### config.mk
export PLATFORM = ihp-sg13g2
export DESIGN_NAME = rpsd_arb
export DESIGN_NICKNAME = d
export VERILOG_FILES = /design/src/rtl/rpsd_arb.sv
export SDC_FILE = /design/constraint.sdc
export NUM_CORES = 1
export LEC_CHECK = 0
export BUFFER_PORTS_ARGS = -buffer_cell sg13g2_buf_4
export CORE_AREA = 17 17 129 215
export CTS_BUF_LIST = sg13g2_buf_4 sg13g2_buf_8
export CTS_CLUSTER_SIZE = 4
export DETAILED_ROUTE_END_ITERATION = 8
export DIE_AREA = 0 0 146 232
export HOLD_SLACK_MARGIN = 0.03
export PLACE_DENSITY = 0.55
export RECOVER_POWER = 50
export SLEW_MARGIN = 20
export SYNTH_ARGS = -nofsm -noshare
export SYNTH_HDL_FRONTEND = slang
export SYNTH_SLANG_ARGS = --single-unit
### constraint.sdc
create_clock -name clk -period 1.2 [get_ports clk]
set_input_delay 0.18 -clock clk [delete_from_list [all_inputs] [get_ports clk]]
set_output_delay 0.18 -clock clk [all_outputs]
set_load 0.05 [all_outputs]
### src/rtl/rpsd_arb.sv
`default_nettype none
// ============================================================================
// Module      : rpsd_arb
// Description : Round-robin arbiter granting one of eight drives access to a
//               shared SD controller. A scan pointer walks the drives one per
//               clock; a requesting drive is latched (op + LSA) and presented
//               to the controller until it reports completion, then the drive
//               gets a one-cycle acknowledge and is given a bounded window to
//               drop its request before scanning resumes at the next unit.
// Ports       : clk, rst (async, active-high), clr (sync device clear)
//               rpSDREQ/rpSDOP/rpSDLSA - per-drive request, op, sector address
//               sdREQ/sdOP/sdLSA/sdSCAN - request to controller, granted unit
//               sdDONE                  - completion pulse from controller
//               rpSDACK                 - per-drive one-hot acknowledge
//               arbBUSY/arbTMO          - busy status, sticky hold timeout
// Revision    : 1.0 - initial release
// ============================================================================
module rpsd_arb #(
    parameter int HOLDMAX = 1023
) (
    input  logic         clk,
    input  logic         rst,
    input  logic         clr,
    input  logic [7:0]   rpSDREQ,
    input  logic [23:0]  rpSDOP,
    input  logic [167:0] rpSDLSA,
    output logic         sdREQ,
    output logic [2:0]   sdOP,
    output logic [20:0]  sdLSA,
    output logic [2:0]   sdSCAN,
    input  logic         sdDONE,
    output logic [7:0]   rpSDACK,
    output logic         arbBUSY,
    output logic         arbTMO
);

    localparam logic [1:0] ST_SCAN    = 2'd0;
    localparam logic [1:0] ST_BUSY    = 2'd1;
    localparam logic [1:0] ST_ACK     = 2'd2;
    localparam logic [1:0] ST_RELEASE = 2'd3;

    localparam logic [10:0] HOLD_LIMIT = 11'(HOLDMAX);

    logic [1:0]  state;
    logic [1:0]  next_state;
    logic [10:0] hold_cnt;
    logic        req_cur;
    logic [2:0]  op_cur;
    logic [20:0] lsa_cur;
    logic        hold_expired;

    // Select the slices belonging to the unit under the scan pointer.
    always_comb begin
        req_cur = 1'b0;
        op_cur  = 3'd0;
        lsa_cur = 21'd0;
        for (int n = 0; n < 8; n++) begin
            if (sdSCAN == 3'(n)) begin
                req_cur = rpSDREQ[n];
                op_cur  = rpSDOP[3*n +: 3];
                lsa_cur = rpSDLSA[21*n +: 21];
            end
        end
    end

    assign hold_expired = (hold_cnt == HOLD_LIMIT);

    // State register. sdREQ is registered alongside the state so that it is
    // high for exactly the cycles spent in BUSY.
    always_ff @(posedge clk or posedge rst) begin
        if (rst) begin
            state <= ST_SCAN;
            sdREQ <= 1'b0;
        end else if (clr) begin
            state <= ST_SCAN;
            sdREQ <= 1'b0;
        end else begin
            state <= next_state;
            sdREQ <= (next_state == ST_BUSY);
        end
    end

    // Next-state logic.
    always_comb begin
        next_state = state;
        case (state)
            ST_SCAN:    if (req_cur) next_state = ST_BUSY;
            ST_BUSY:    if (sdDONE)  next_state = ST_ACK;
            ST_ACK:     next_state = ST_RELEASE;
            ST_RELEASE: if (!req_cur || hold_expired) next_state = ST_SCAN;
            default:    next_state = ST_SCAN;
        endcase
    end

    // Outputs decoded from the state register only, so an asynchronous reset
    // clears them immediately.
    always_comb begin
        arbBUSY = (state != ST_SCAN);
        rpSDACK = 8'h00;
        if (state == ST_ACK) begin
            rpSDACK = 8'h01 << sdSCAN;
        end
    end

    // Scan pointer, latched operation, hold counter and timeout flag.
    always_ff @(posedge clk or posedge rst) begin
        if (rst) begin
            sdSCAN   <= 3'd0;
            sdOP     <= 3'd0;
            sdLSA    <= 21'd0;
            hold_cnt <= 11'd0;
            arbTMO   <= 1'b0;
        end else if (clr) begin
            sdSCAN   <= 3'd0;
            sdOP     <= 3'd0;
            sdLSA    <= 21'd0;
            hold_cnt <= 11'd0;
            arbTMO   <= 1'b0;
        end else begin
            case (state)
                ST_SCAN: begin
                    if (req_cur) begin
                        sdOP  <= op_cur;
                        sdLSA <= lsa_cur;
                    end else begin
                        sdSCAN <= sdSCAN + 3'd1;
                    end
                end
                ST_ACK: begin
                    hold_cnt <= 11'd0;
                end
                ST_RELEASE: begin
                    if (!req_cur || hold_expired) begin
                        // Advancing past the served unit gives round-robin order.
                        sdSCAN <= sdSCAN + 3'd1;
                        if (req_cur) begin
                            arbTMO <= 1'b1;
                        end
                    end else begin
                        hold_cnt <= hold_cnt + 11'd1;
                    end
                end
                default: begin
                end
            endcase
        end
    end

endmodule
`default_nettype wire

# ---- After elaboration in Yosys (flattened, before gate mapping)
# Cells that the tools add are included.
dict set report totals {
  register_bits 42
  input_bits 204
  output_inout_bits 38
  word_cells 88
}
dict set report classes {
  add_sub_neg 2
  eq_ne 15
  n_shift 1
  muxes 48
  n_reduce_logical 15
}
# operator count
set ops {}
lappend ops {{2-to-1 mux 21 bit} 11}
lappend ops {{2-to-1 mux 3 bit} 14}
lappend ops {{2-to-1 mux 11 bit} 2}
lappend ops {{one-hot mux 11 bit (2 select lines)} 1}
lappend ops {{2-to-1 mux 1 bit} 13}
lappend ops {{== test 3 bit, second input constant} 4}
lappend ops {{adder 11 x 1 -> 11 bit, second input constant} 1}
lappend ops {{== test 11 x 10 -> 1 bit, second input constant} 1}
lappend ops {{nonzero test 2 bit} 5}
lappend ops {{!= test 3 bit, second input constant} 3}
lappend ops {{2-to-1 mux 2 bit} 4}
lappend ops {{2-to-1 mux 8 bit} 1}
lappend ops {{one-hot mux 2 bit (4 select lines)} 1}
lappend ops {{<< shifter 1 x 3 -> 8 bit, first input constant} 1}
lappend ops {{== test 3 x 2 -> 1 bit, second input constant} 2}
lappend ops {{one-hot mux 3 bit (2 select lines)} 1}
lappend ops {{AND reduction 3 bit} 2}
lappend ops {{nonzero test 3 bit} 2}
lappend ops {{== test 2 x 1 -> 1 bit, second input constant} 2}
lappend ops {{== test 2 bit, second input constant} 2}
lappend ops {{AND reduction 2 bit} 2}
lappend ops {{adder 3 x 1 -> 3 bit, second input constant} 1}
lappend ops {{== test 3 x 1 -> 1 bit, second input constant} 1}
lappend ops {{zero test 3 bit} 1}
lappend ops {{3 further kinds} 3}

# ---- Longest topological paths before layout
# Gate-level depths: netlist of the first run.
dict set report logic_depth {
  ltp_word 15
  ltp_mapped 8
  ltp_nobuf 5
}

# ---- Worst setup path before layout of the first run
# OpenSTA, ideal clock, no wires.
dict set report synth_timing {
  kind {register to output}
  from {reg sdSCAN[1]}
  to {out rpSDACK[2]}
  t_arrival_ns 1.513
  t_required_ns 1.020
  path_slack_ns -0.493
  stages_incl_launch_ff 7
  n_path_buf 4
  path_cell_list {dfrbpq_1 -> buf_8 -> buf_2 -> buf_2 -> buf_2 -> nand2_1 -> nor3_1}
}
dict set report synth_via {
  elab_chain_len 2
}
# element line_no
set synth_lines {}
lappend synth_lines {{start, declared} 30} ;# output logic [2:0] sdSCAN,
lappend synth_lines {{start signal, assigned} 126} ;# sdSCAN <= sdSCAN + 3'd1;
lappend synth_lines {{start signal, assigned} 135} ;# sdSCAN <= sdSCAN + 3'd1;
lappend synth_lines {{<< shifter 1 x 3 -> 8 bit} 101} ;# rpSDACK = 8'h01 << sdSCAN;
lappend synth_lines {{2-to-1 mux 8 bit} 100} ;# if (state == ST_ACK) begin
lappend synth_lines {{end, declared} 32} ;# output logic [7:0] rpSDACK,
# No other way between the ends.

# ---- Worst setup path in the final report of the first run
dict set report layout_timing {
  from {reg sdSCAN[1]}
  to {reg sdSCAN[2]}
}
dict set report layout_via {
  elab_chain_len 13
  word_cells_on_any_way 26
  cone_classes {add/sub: 1; eq/ne: 9; mux: 12; reduce/logical: 4}
}
# element line_no
set layout_lines {}
lappend layout_lines {{zero test 3 bit} 58} ;# if (sdSCAN == 3'(n)) begin
lappend layout_lines {{2-to-1 mux 1 bit (8 in series)} 58}
lappend layout_lines {{zero test 1 bit} 133} ;# if (!req_cur || hold_expired) begin
lappend layout_lines {{logical OR 1 bit} 133}
lappend layout_lines {{!= test 3 bit (no line)} -}
lappend layout_lines {{AND reduction 3 bit (no line)} -}
# Several ways; a longest one is shown, not always the timed one. The select of a mux whose other input is x is not followed.
# A chain may end at the register's enable or synchronous reset.

==> results of run 1 <==
==> cell type report <==
class	instances	area, µm²	area share
inverters	14	83.5	0.00734
repair buffers	345	4840	0.426
flip-flops and latches	42	2060	0.181
clock inverters	6	32.7	0.00287
clock buffers	9	212	0.0187
multi-input cells	325	4140	0.364
==> sequential cells by signal (all words and copies together) (netlist names) <==
| register | cells |
|---|---|
| hold_cnt | 11 |
| sdREQ | 1 |
| sdOP | 3 |
| sdSCAN | 3 |
| state | 2 |
| arbTMO | 1 |
| sdLSA | 21 |
==> kinds of logic after synthesis <==
| logic type | count (synthesis) | share of synthesized area |
|---|---|---|
| AOI/OAI and AO/OA | 119 | 0.193 |
| buffers and inverters | 53 | 0.0690 |
| DFF | 42 | 0.320 |
| muxes | 59 | 0.228 |
| and+or+nand+nor | 147 | 0.190 |
==> per-layer routing <==
metal	GRT usage	part of all wire	up-vias	routed length [µm]
Metal1	-	-	2236	-
Metal2	0.246	0.54	1953	13100
Metal3	0.151	0.45	68	10900
Metal4	0	0.018	0	446
Metal5	0	0	-	0
==> critical path: cells and delay by family, from the launching register on <==
kind,cells,cell delay [ns]
mux,3,0.57
simple gates,1,0.09
flops,1,0.20
compound gates,1,0.14
buf+inv,1,0.11
==> cell usage after synthesis (all sizes together) (9+ instances only) <==
master	instances
nor2	34
and2	18
dfrbpq	42
buf	39
o21ai	29
a22oi	25
inv	14
or2	9
a21oi	44
nand2	53
a221oi	20
mux2	39
mux4	20
==> per-stage QoR <==
step	setup slack, ns	power [mW]	cell area (µm²)	setup TNS (ns)	util
global route	-0.119	5.21	11400	-2.76	0.530
global placement	-0.0629	3.91	10600	-0.635	0.493
floorplan	-0.131	3.09	6580	-1.66	-
CTS	-0.0314	4.96	11100	-0.113	0.516
finish	-0.0273	5.00	11400	-0.144	0.530
detailed placement	-0.114	3.93	10600	-1.40	0.493
==> power breakdown <==
| group | internal (mW) | switching (mW) |
|---|---|---|
| clock | 0.566 | 0.390 |
| sequential | 2.09 | 0.0718 |
| combinational | 1.01 | 0.869 |
==> timing repair <==
| item | CTS | global route |
|---|---|---|
| gates cloned | 0 | 0 |
| hold buffers | 0 | 0 |
| resized for setup | 38 | 46 |
| pin swaps | 6 | 15 |
| setup buffers | 4 | 7 |
| endpoints found under the setup margin | 43 | 49 |
==> path summary, 6_finish.rpt <==
kind | startpoint | endpoint | slack [ns] | cells past startpoint
worst min register to register | sdLSA[0] | sdLSA[0] | 0.28 | 2
min in group asynchronous | rst | sdLSA[8] | 0.47 | 2
worst min-delay path | clr | hold_cnt[9] | 0.15 | 2
worst max-delay path | sdSCAN[1] | sdSCAN[2] | -0.03 | 6
max in group asynchronous | rst | sdLSA[18] | 0.25 | 4
worst max register to register | sdSCAN[1] | sdSCAN[2] | -0.03 | 6
==> flow_summary.toml, run 1 <==
[clock_tree]
cts-root-buf = "buf_8"
clkTransAtPathRegs_ns = 0.03
cts_buffer_depth = 2
cts_buffers = 9
cts_tree = "built"
htreeDepth = 3
clk_latency_ns = 0.18
clock_sinks = 42

[power_and_ir_drop]
ir_drop_mv = 15.1
leakage_nw = 733
cellPowerDensity_nw_per_um2 = 440

[setup_path]
critPathRequiredTime_ns = 1.26
cp-start-kind = "flop"
path_max_fanout = 4
crit_slowest_cell = "mux4_1"
path_cells = "mux4_1, mux2_2, o21ai_1, buf_1, nand3_1, mux2_1"
crit_type = "reg -> reg"
cp-end-kind = "flop"
max_stage_delay_ns = 0.24
cp.arrival_ns = 1.28

[finish]
nets = 941
final_layout_size_suffix_gt1_frac = 0.468
final_cell_mix = "231 x buf_4, 63 x buf_1, 39 x dfrbpq_1"
layout.cells.most_common = "buf_4"
area_growth_syn_to_layout_pct = 76.6
instances_no_fill = 741
num_antenna_cells = 0
nFillCells = 1248

[timing]
drv_fanout = 0
hold_viol_final = 0
worst_slew_pin_slew_ns = 0.285
clock_skew_ns = 0.00420
finalMaxSlewViolations = 0
setup-violations-final = 16
grt_setup_unrepaired = "yes"
min_period_over_period = 1.02
fin_crit_ns = 1.23
fmax_ghz = 0.815
relSlewSlack = 0.886
layout_setup_ws_ns = -0.0273
whs_ns = 0.152

[floorplanning]
fp.dieH_um = 232
dieArea_um2 = 33900
floorplan.initialDensity = 0.300
core_um2 = 21500
die_w_um = 146
rows = 51
n_tap_cell = 0
num_io_pins = 242

[logic_synthesis]
synth.area.top_cells = "dfrbpq_1 32%, mux4_1 12%, mux2_1 11%"
synth.yosys.seq_area_share = 0.320
ys_seq_elements = 42
netlist.area_leader.share = 0.320
avgSynthCellArea_um2 = 15.3
synth_cells = 420
yosys_warnings = 1
ys.flop_type = "dfrbpq_1"
synth_top_area_cell = "dfrbpq_1"
synth_cell_type_count = 29
syn_nets = 624
syn_area_um2 = 6440

[drt]
wire_per_inst_um = 32.9
vias = 4257
drtIter0Drc = 174
finalWirelength_um = 24400
via_per_inst = 5.74
route.detailed.drc = 0
drt_first_pass_iters = 4
ant_nets = 0

[run]
drv_cap = 0

[run_status]
violations = "negative setup slack"
status = "complete, but fails checks"

[place]
gp_congestion = 0.620
io_buffers = 241
dp_hpwl_um = 21100
dp.cells = 717

[global_route]
grt_pass1_vias = 4640
grt_first_pass_wirelength_um = 35800
antenna_found_initial = 0
grtUsageTotal = 0.0967
grt_max_degree = 9
grt_overflow_total = 0

[hold_path]
hold_path.class = "in -> reg"
(Power assumes the default switching activity.)
==> run 2, diff against run 1 <==
- CELL_PAD_IN_SITES_DETAIL_PLACEMENT: unset -> 2
- CELL_PAD_IN_SITES_GLOBAL_PLACEMENT: unset -> 2
- CORE_AREA: 17 17 129 215 -> 17 17 142 238
- DIE_AREA: 0 0 146 232 -> 0 0 159 255
- PLACE_DENSITY: 0.55 -> 0.75
==> run 2 against run 1 <==
- the flow still finishes with violations (negative setup slack)
- clock power rose by 1%
- fmax fell by 6.2%
- via count rose by 6.5%
- wire length rose by 20%
- combinational power rose by 9%
- critical path depth did not move
- first-iteration DRC count rose by 26%
- utilization fell by 8.8 points
- clock skew rose by 0.0013 ns
- global-route usage fell by 0.26 points
- cell area rose by 4.0%
- largest cell class unchanged
==> flow_summary.toml, run 2 (synthesis results as in run 1) <==
[setup_path]
cp-end-kind = "flop"
rr_endpoint = "sdSCAN[1]"
critPathRequiredTime_ns = 1.26
r2r_start = "sdSCAN[1]"
cp.arrival_ns = 1.37
cp-start-kind = "flop"
r2r_cells = 6
crit_type = "reg -> reg"
path_max_fanout = 3
reg2reg_setup_slack_ns = -0.11

[place]
gp_congestion = 0.617
dp.cells = 724
placed_cell_area_um2 = 10700
dp_hpwl_um = 25100
io_buffers = 241

[drt]
wire_per_inst_um = 38.3
vias = 4535
ant_nets = 0
metal3_length_um = 12100
route.detailed.drc = 0
via_per_inst = 5.91
drt_first_pass_iters = 4
dr.max_layer_used = "Metal4"
drtIter0Drc = 219
drt-metal2-wl_um = 16900
finalWirelength_um = 29400
dr_wl_metal4_um = 387

[timing]
relSlewSlack = 0.885
fin_crit_ns = 1.31
drv_fanout = 0
fin_tns_setup_ns = -1.70
grt_setup_unrepaired = "yes"
hold_viol_final = 0
worst_slew_pin_slew_ns = 0.288
layout_setup_ws_ns = -0.108
finalMaxSlewViolations = 0
min_period_over_period = 1.09
fmax_ghz = 0.765
setup-violations-final = 43
clock_skew_ns = 0.00546
whs_ns = 0.197

[clock_tree]
cts_buffers = 9
clk_latency_ns = 0.18
cts_buffer_depth = 2
clkTransAtPathRegs_ns = 0.03
clock_sinks = 42
cts-root-buf = "buf_8"
cts_tree = "built"
htreeDepth = 3

[power_and_ir_drop]
ir_drop_mv = 7.45
cellPowerDensity_nw_per_um2 = 440
leakage_nw = 1030

[run_status]
violations = "negative setup slack"
status = "complete, but fails checks"

[finish]
nets = 966
reg_top3 = "sdLSA: 21 flops, hold_cnt: 11 flops"
area_growth_syn_to_layout_pct = 83.6
post-route-util = 0.441
num_antenna_cells = 0
final_layout_size_suffix_gt1_frac = 0.481
layout.cells.most_common = "buf_4"
instances_no_fill = 767
top_register = "sdLSA"
final_cell_mix = "241 x buf_4, 73 x buf_1, 39 x buf_8"
finalInstanceArea_um2 = 11800
nFillCells = 1772
largest_reg_flops = 21

[hold_path]
hold_path.class = "in -> reg"
holdPathStages = 3
hp-start = "sdDONE"
whs_endpoint = "state[1]"

[global_route]
grt_max_degree = 9
grt_pass1_vias = 5008
antenna_found_initial = 0
grtUsageTotal = 0.0941
grt_first_pass_wirelength_um = 41600
grt_overflow_total = 0

[floorplanning]
floorplan.initialDensity = 0.240
num_io_pins = 242
fp.dieH_um = 255
rows = 57
n_tap_cell = 0
dieArea_um2 = 40500
core_um2 = 26800
die_w_um = 159

[run]
drv_cap = 0
## run 2: cell types whose count changed in the layout (fill, tap and decap cells not counted), moves of 2 or more
cell,delta
a21oi_2,+7
buf_1,+10
buf_2,-2
nand2_2,-5
dfrbpq_1,-2
a21oi_1,-7
nand2_1,+5
buf_4,+10
buf_8,+6
dfrbpq_2,+2
## run 2: power breakdown
part / internal (mW) / switching (mW)
Combinational: 1.10 / 0.950
Clock: 0.569 / 0.399
Sequential: 2.09 / 0.0892
Total: 3.76 / 1.44
## run 2: metal layers
metal | vias up | track usage
Metal4 | 0 | 0.00211
Metal2 | 2186 | 0.251
Metal3 | 60 | 0.137
Metal1 | 2289 | -
Metal5 | - | 0
## run 2: cell type report
type | count | area (µm²) | share of cell area
Timing Repair Buffer | 370 | 5230 | 0.442
Clock inverter | 7 | 38.1 | 0.00322
Inverter | 14 | 112 | 0.00951
Sequential cell | 42 | 2070 | 0.175
Multi-Input combinational cell | 325 | 4160 | 0.352
Clock buffer | 9 | 212 | 0.0180
## run 2: repair_timing
item,4_1_cts,5_1_grt
hold buffers,0,0
resized for setup,46,51
setup buffers,11,17
endpoints found under the setup margin,48,49
pin swaps,13,24
## run 2: worst max-delay path by stage
stage | startpoint | end | slack [ns]
after floorplan | sdSCAN[1] | sdSCAN[1] | -0.13
after global placement | sdSCAN[0] | sdLSA[7] | -0.07
after detailed placement | sdSCAN[0] | sdLSA[7] | -0.14
after CTS | sdSCAN[1] | sdLSA[14] | -0.05
after global routing | sdSCAN[1] | sdSCAN[1] | -0.14
final | sdSCAN[1] | sdSCAN[1] | -0.11
## run 2: per-stage QoR
| stage | setup slack [ns] | power (mW) |
|---|---|---|
| final | -0.108 | 5.20 |
| after global routing | -0.137 | 5.42 |
| after CTS | -0.0465 | 5.10 |
| after detailed placement | -0.138 | 4.03 |
| after global placement | -0.0742 | 3.99 |
| after floorplan | -0.131 | 3.09 |
## run 2: critical path: stages, from the launching register on
cell      delay (ns)
dfrbpq_2        0.23
mux4_1          0.25
mux2_2          0.17
o21ai_1         0.13
buf_1           0.10
and3_1          0.15
mux2_1          0.17
==> run 3, diff against run 2 <==
--- a/config.mk
+++ b/config.mk
@@ -17,4 +17,5 @@
 export PLACE_DENSITY = 0.75
 export RECOVER_POWER = 50
+export SETUP_SLACK_MARGIN = 0.02
 export SLEW_MARGIN = 20
 export SYNTH_ARGS = -nofsm -noshare
==> constraint.sdc (replaced) <==
create_clock -name clk -period 1.2 [get_ports clk]
set_input_delay 0.18 -clock clk [delete_from_list [all_inputs] [get_ports clk]]
set_output_delay 0.18 -clock clk [all_outputs]
set_load 0.1 [all_outputs]
==> run 3 against run 2 <==
- the flow still finishes with violations (negative setup slack)
- register-to-register slack gained 0.02 ns
- via count grew 1.8%
- fmax grew 1.8%
- die area is the same
- clock power grew 0.8%
- total power grew 5.6%
- sequential share of layout area grew 0.24 points
- clock skew shrank 0.0015 ns
- sequential cell count is the same
- sequential power is essentially flat
- setup slack gained 0.023 ns
- global-route usage grew 0.24 points
- critical endpoint is now state[0]
- largest cell class unchanged
- highest routed layer unchanged
==> flow_summary.toml, run 3 (synthesis results as in run 1) <==
[run_status]
status = "complete, but fails checks"
violations = "negative setup slack"

[timing]
fin_tns_setup_ns = -1.38
relSlewSlack = 0.896
setup-violations-final = 40
worst_slew_pin_slew_ns = 0.261
fin_crit_ns = 1.28
grt_setup_unrepaired = "yes"
drv_fanout = 0
layout_setup_ws_ns = -0.0843
finalMaxSlewViolations = 0
min_period_over_period = 1.07
fmax_ghz = 0.779
clock_skew_ns = 0.00398
hold_viol_final = 0

[finish]
instances_no_fill = 751
nets = 951
final_layout_size_suffix_gt1_frac = 0.494
nFillCells = 1763
post-route-util = 0.437
seq_area_um2 = 2070
final_cell_mix = "239 x buf_4, 56 x buf_1, 47 x buf_8"
multi_input_area_um2 = 4140
area_growth_syn_to_layout_pct = 81.8
reg_top3 = "sdLSA: 21 flops, hold_cnt: 11 flops"
layout.cells.most_common = "buf_4"
top_register = "sdLSA"
largest_reg_flops = 21
num_antenna_cells = 0
finalInstanceArea_um2 = 11700

[power_and_ir_drop]
comb_power_share = 0.427
leakage_nw = 1040
pwr-share-seq = 0.395
cellPowerDensity_nw_per_um2 = 469
pwr-share-clk = 0.178
power_switching_mw = 1.70
ir_drop_mv = 10.8
swShare = 0.309
p_int_mw = 3.79

[global_route]
grt_max_degree = 9
grt_pass1_vias = 5103
grt_first_pass_wirelength_um = 42600
antenna_found_initial = 0
grtUsageTotal = 0.0965
grt_overflow_total = 0

[clock_tree]
htreeDepth = 3
cts-root-buf = "buf_8"
clock_sinks = 42
cts_tree = "built"
clk_latency_ns = 0.18
cts_buffer_depth = 2
cts_buffers = 9
clkTransAtPathRegs_ns = 0.03

[floorplanning]
core_um2 = 26800
num_io_pins = 242
fp.dieH_um = 255
rows = 57
n_tap_cell = 0
die_w_um = 159
floorplan.initialDensity = 0.240
dieArea_um2 = 40500

[setup_path]
path_max_fanout = 4
r2r_start = "hold_cnt[3]"
rr_endpoint = "state[0]"
r2r_cells = 7
crit_type = "reg -> reg"
cp-end-kind = "flop"
startpoint = "hold_cnt[3]"
cp-start-kind = "flop"
reg2reg_setup_slack_ns = -0.08
critPathRequiredTime_ns = 1.25
cp.arrival_ns = 1.33

[drt]
metal3_length_um = 12600
wire_per_inst_um = 40.3
drt_first_pass_iters = 5
finalWirelength_um = 30300
vias = 4617
via_per_inst = 6.15
ant_nets = 0
drt-metal2-wl_um = 16800
route.detailed.drc = 0
drtIter0Drc = 309
dr_wl_metal4_um = 903

[place]
placed_cell_area_um2 = 10700
dp_hpwl_um = 25500
dp.cells = 720
io_buffers = 241
gp_congestion = 0.620

[hold_path]
whs_endpoint = "state[1]"
holdPathStages = 3
hold_path.class = "in -> reg"
hp-start = "sdDONE"

[run]
drv_cap = 0
==> run 3: changes by cell type in the layout (fill, tap and decap cells not counted), moves of 4 or more <==
cell and change:
buf_8 +8, dfrbpq_1 -4, a21oi_1 +10, dfrbpq_2 +4, a21oi_2 -10, nand2_1 -4
buf_1 -17, nand2_2 +4
==> run 3: worst max-delay path, stage by stage (launching register included) <==
cell and delay [ns]:
dfrbpq_2 0.19, nand4_1 0.15, or4_1 0.30, buf_2 0.12
nand2_2 0.06, buf_2 0.09, a21o_1 0.14, a21oi_1 0.09
==> run 3: timing repair <==
item                                    4_1_cts  5_1_grt
pin swaps                                    12       16
hold buffers                                  0        0
endpoints found under the setup margin       48       50
resized for setup                            74       35
setup buffers                                10        6
endpoints found under the hold margin         0        0
==> run 3: worst max path at each step <==
stage	slack [ns]	endpoint	depth (start not counted)
finish	-0.08	state[0]	7
global route	-0.16	sdSCAN[2]	6
CTS	-0.05	sdSCAN[2]	6
detailed placement	-0.16	hold_cnt[5]	7
global placement	-0.08	sdLSA[6]	9
floorplan	-0.27	rpSDACK[2]	6
==> run 3: per-stage QoR <==
stage / setup slack [ns] / power (mW) / hold WS, ns
5_1_grt: -0.159 / 5.72 / 0.231
2_1_floorplan: -0.267 / 3.38 / 0.262
4_1_cts: -0.0468 / 5.44 / 0.219
3_3_place_gp: -0.0832 / 4.25 / 0.276
6_report: -0.0843 / 5.49 / 0.232
3_5_place_dp: -0.162 / 4.29 / 0.284
==> run 3: final cells by class <==
cell class,count,area share
Sequential cell,42,0.177
Clock inverter,6,0.00279
Clock buffer,9,0.0181
Multi-Input combinational cell,325,0.353
Inverter,14,0.00791
Timing Repair Buffer,355,0.441
==> run 3: power groups by stage <==
stage	Clock, mW	Combinational, mW	Sequential, mW
2_1_floorplan	0	0.781	2.60
3_3_place_gp	0	2.08	2.17
3_5_place_dp	0	2.12	2.18
6_report	0.977	2.35	2.17
4_1_cts	0.994	2.27	2.17
5_1_grt	1.05	2.48	2.18
==> run 3: per-layer routing <==
metal / global-route usage / up-vias / share of wire
Metal5: 0 / - / 0
Metal4: 0.00178 / 0 / 0.030
Metal3: 0.143 / 89 / 0.42
Metal2: 0.255 / 2261 / 0.55
Metal1: - / 2267 / -
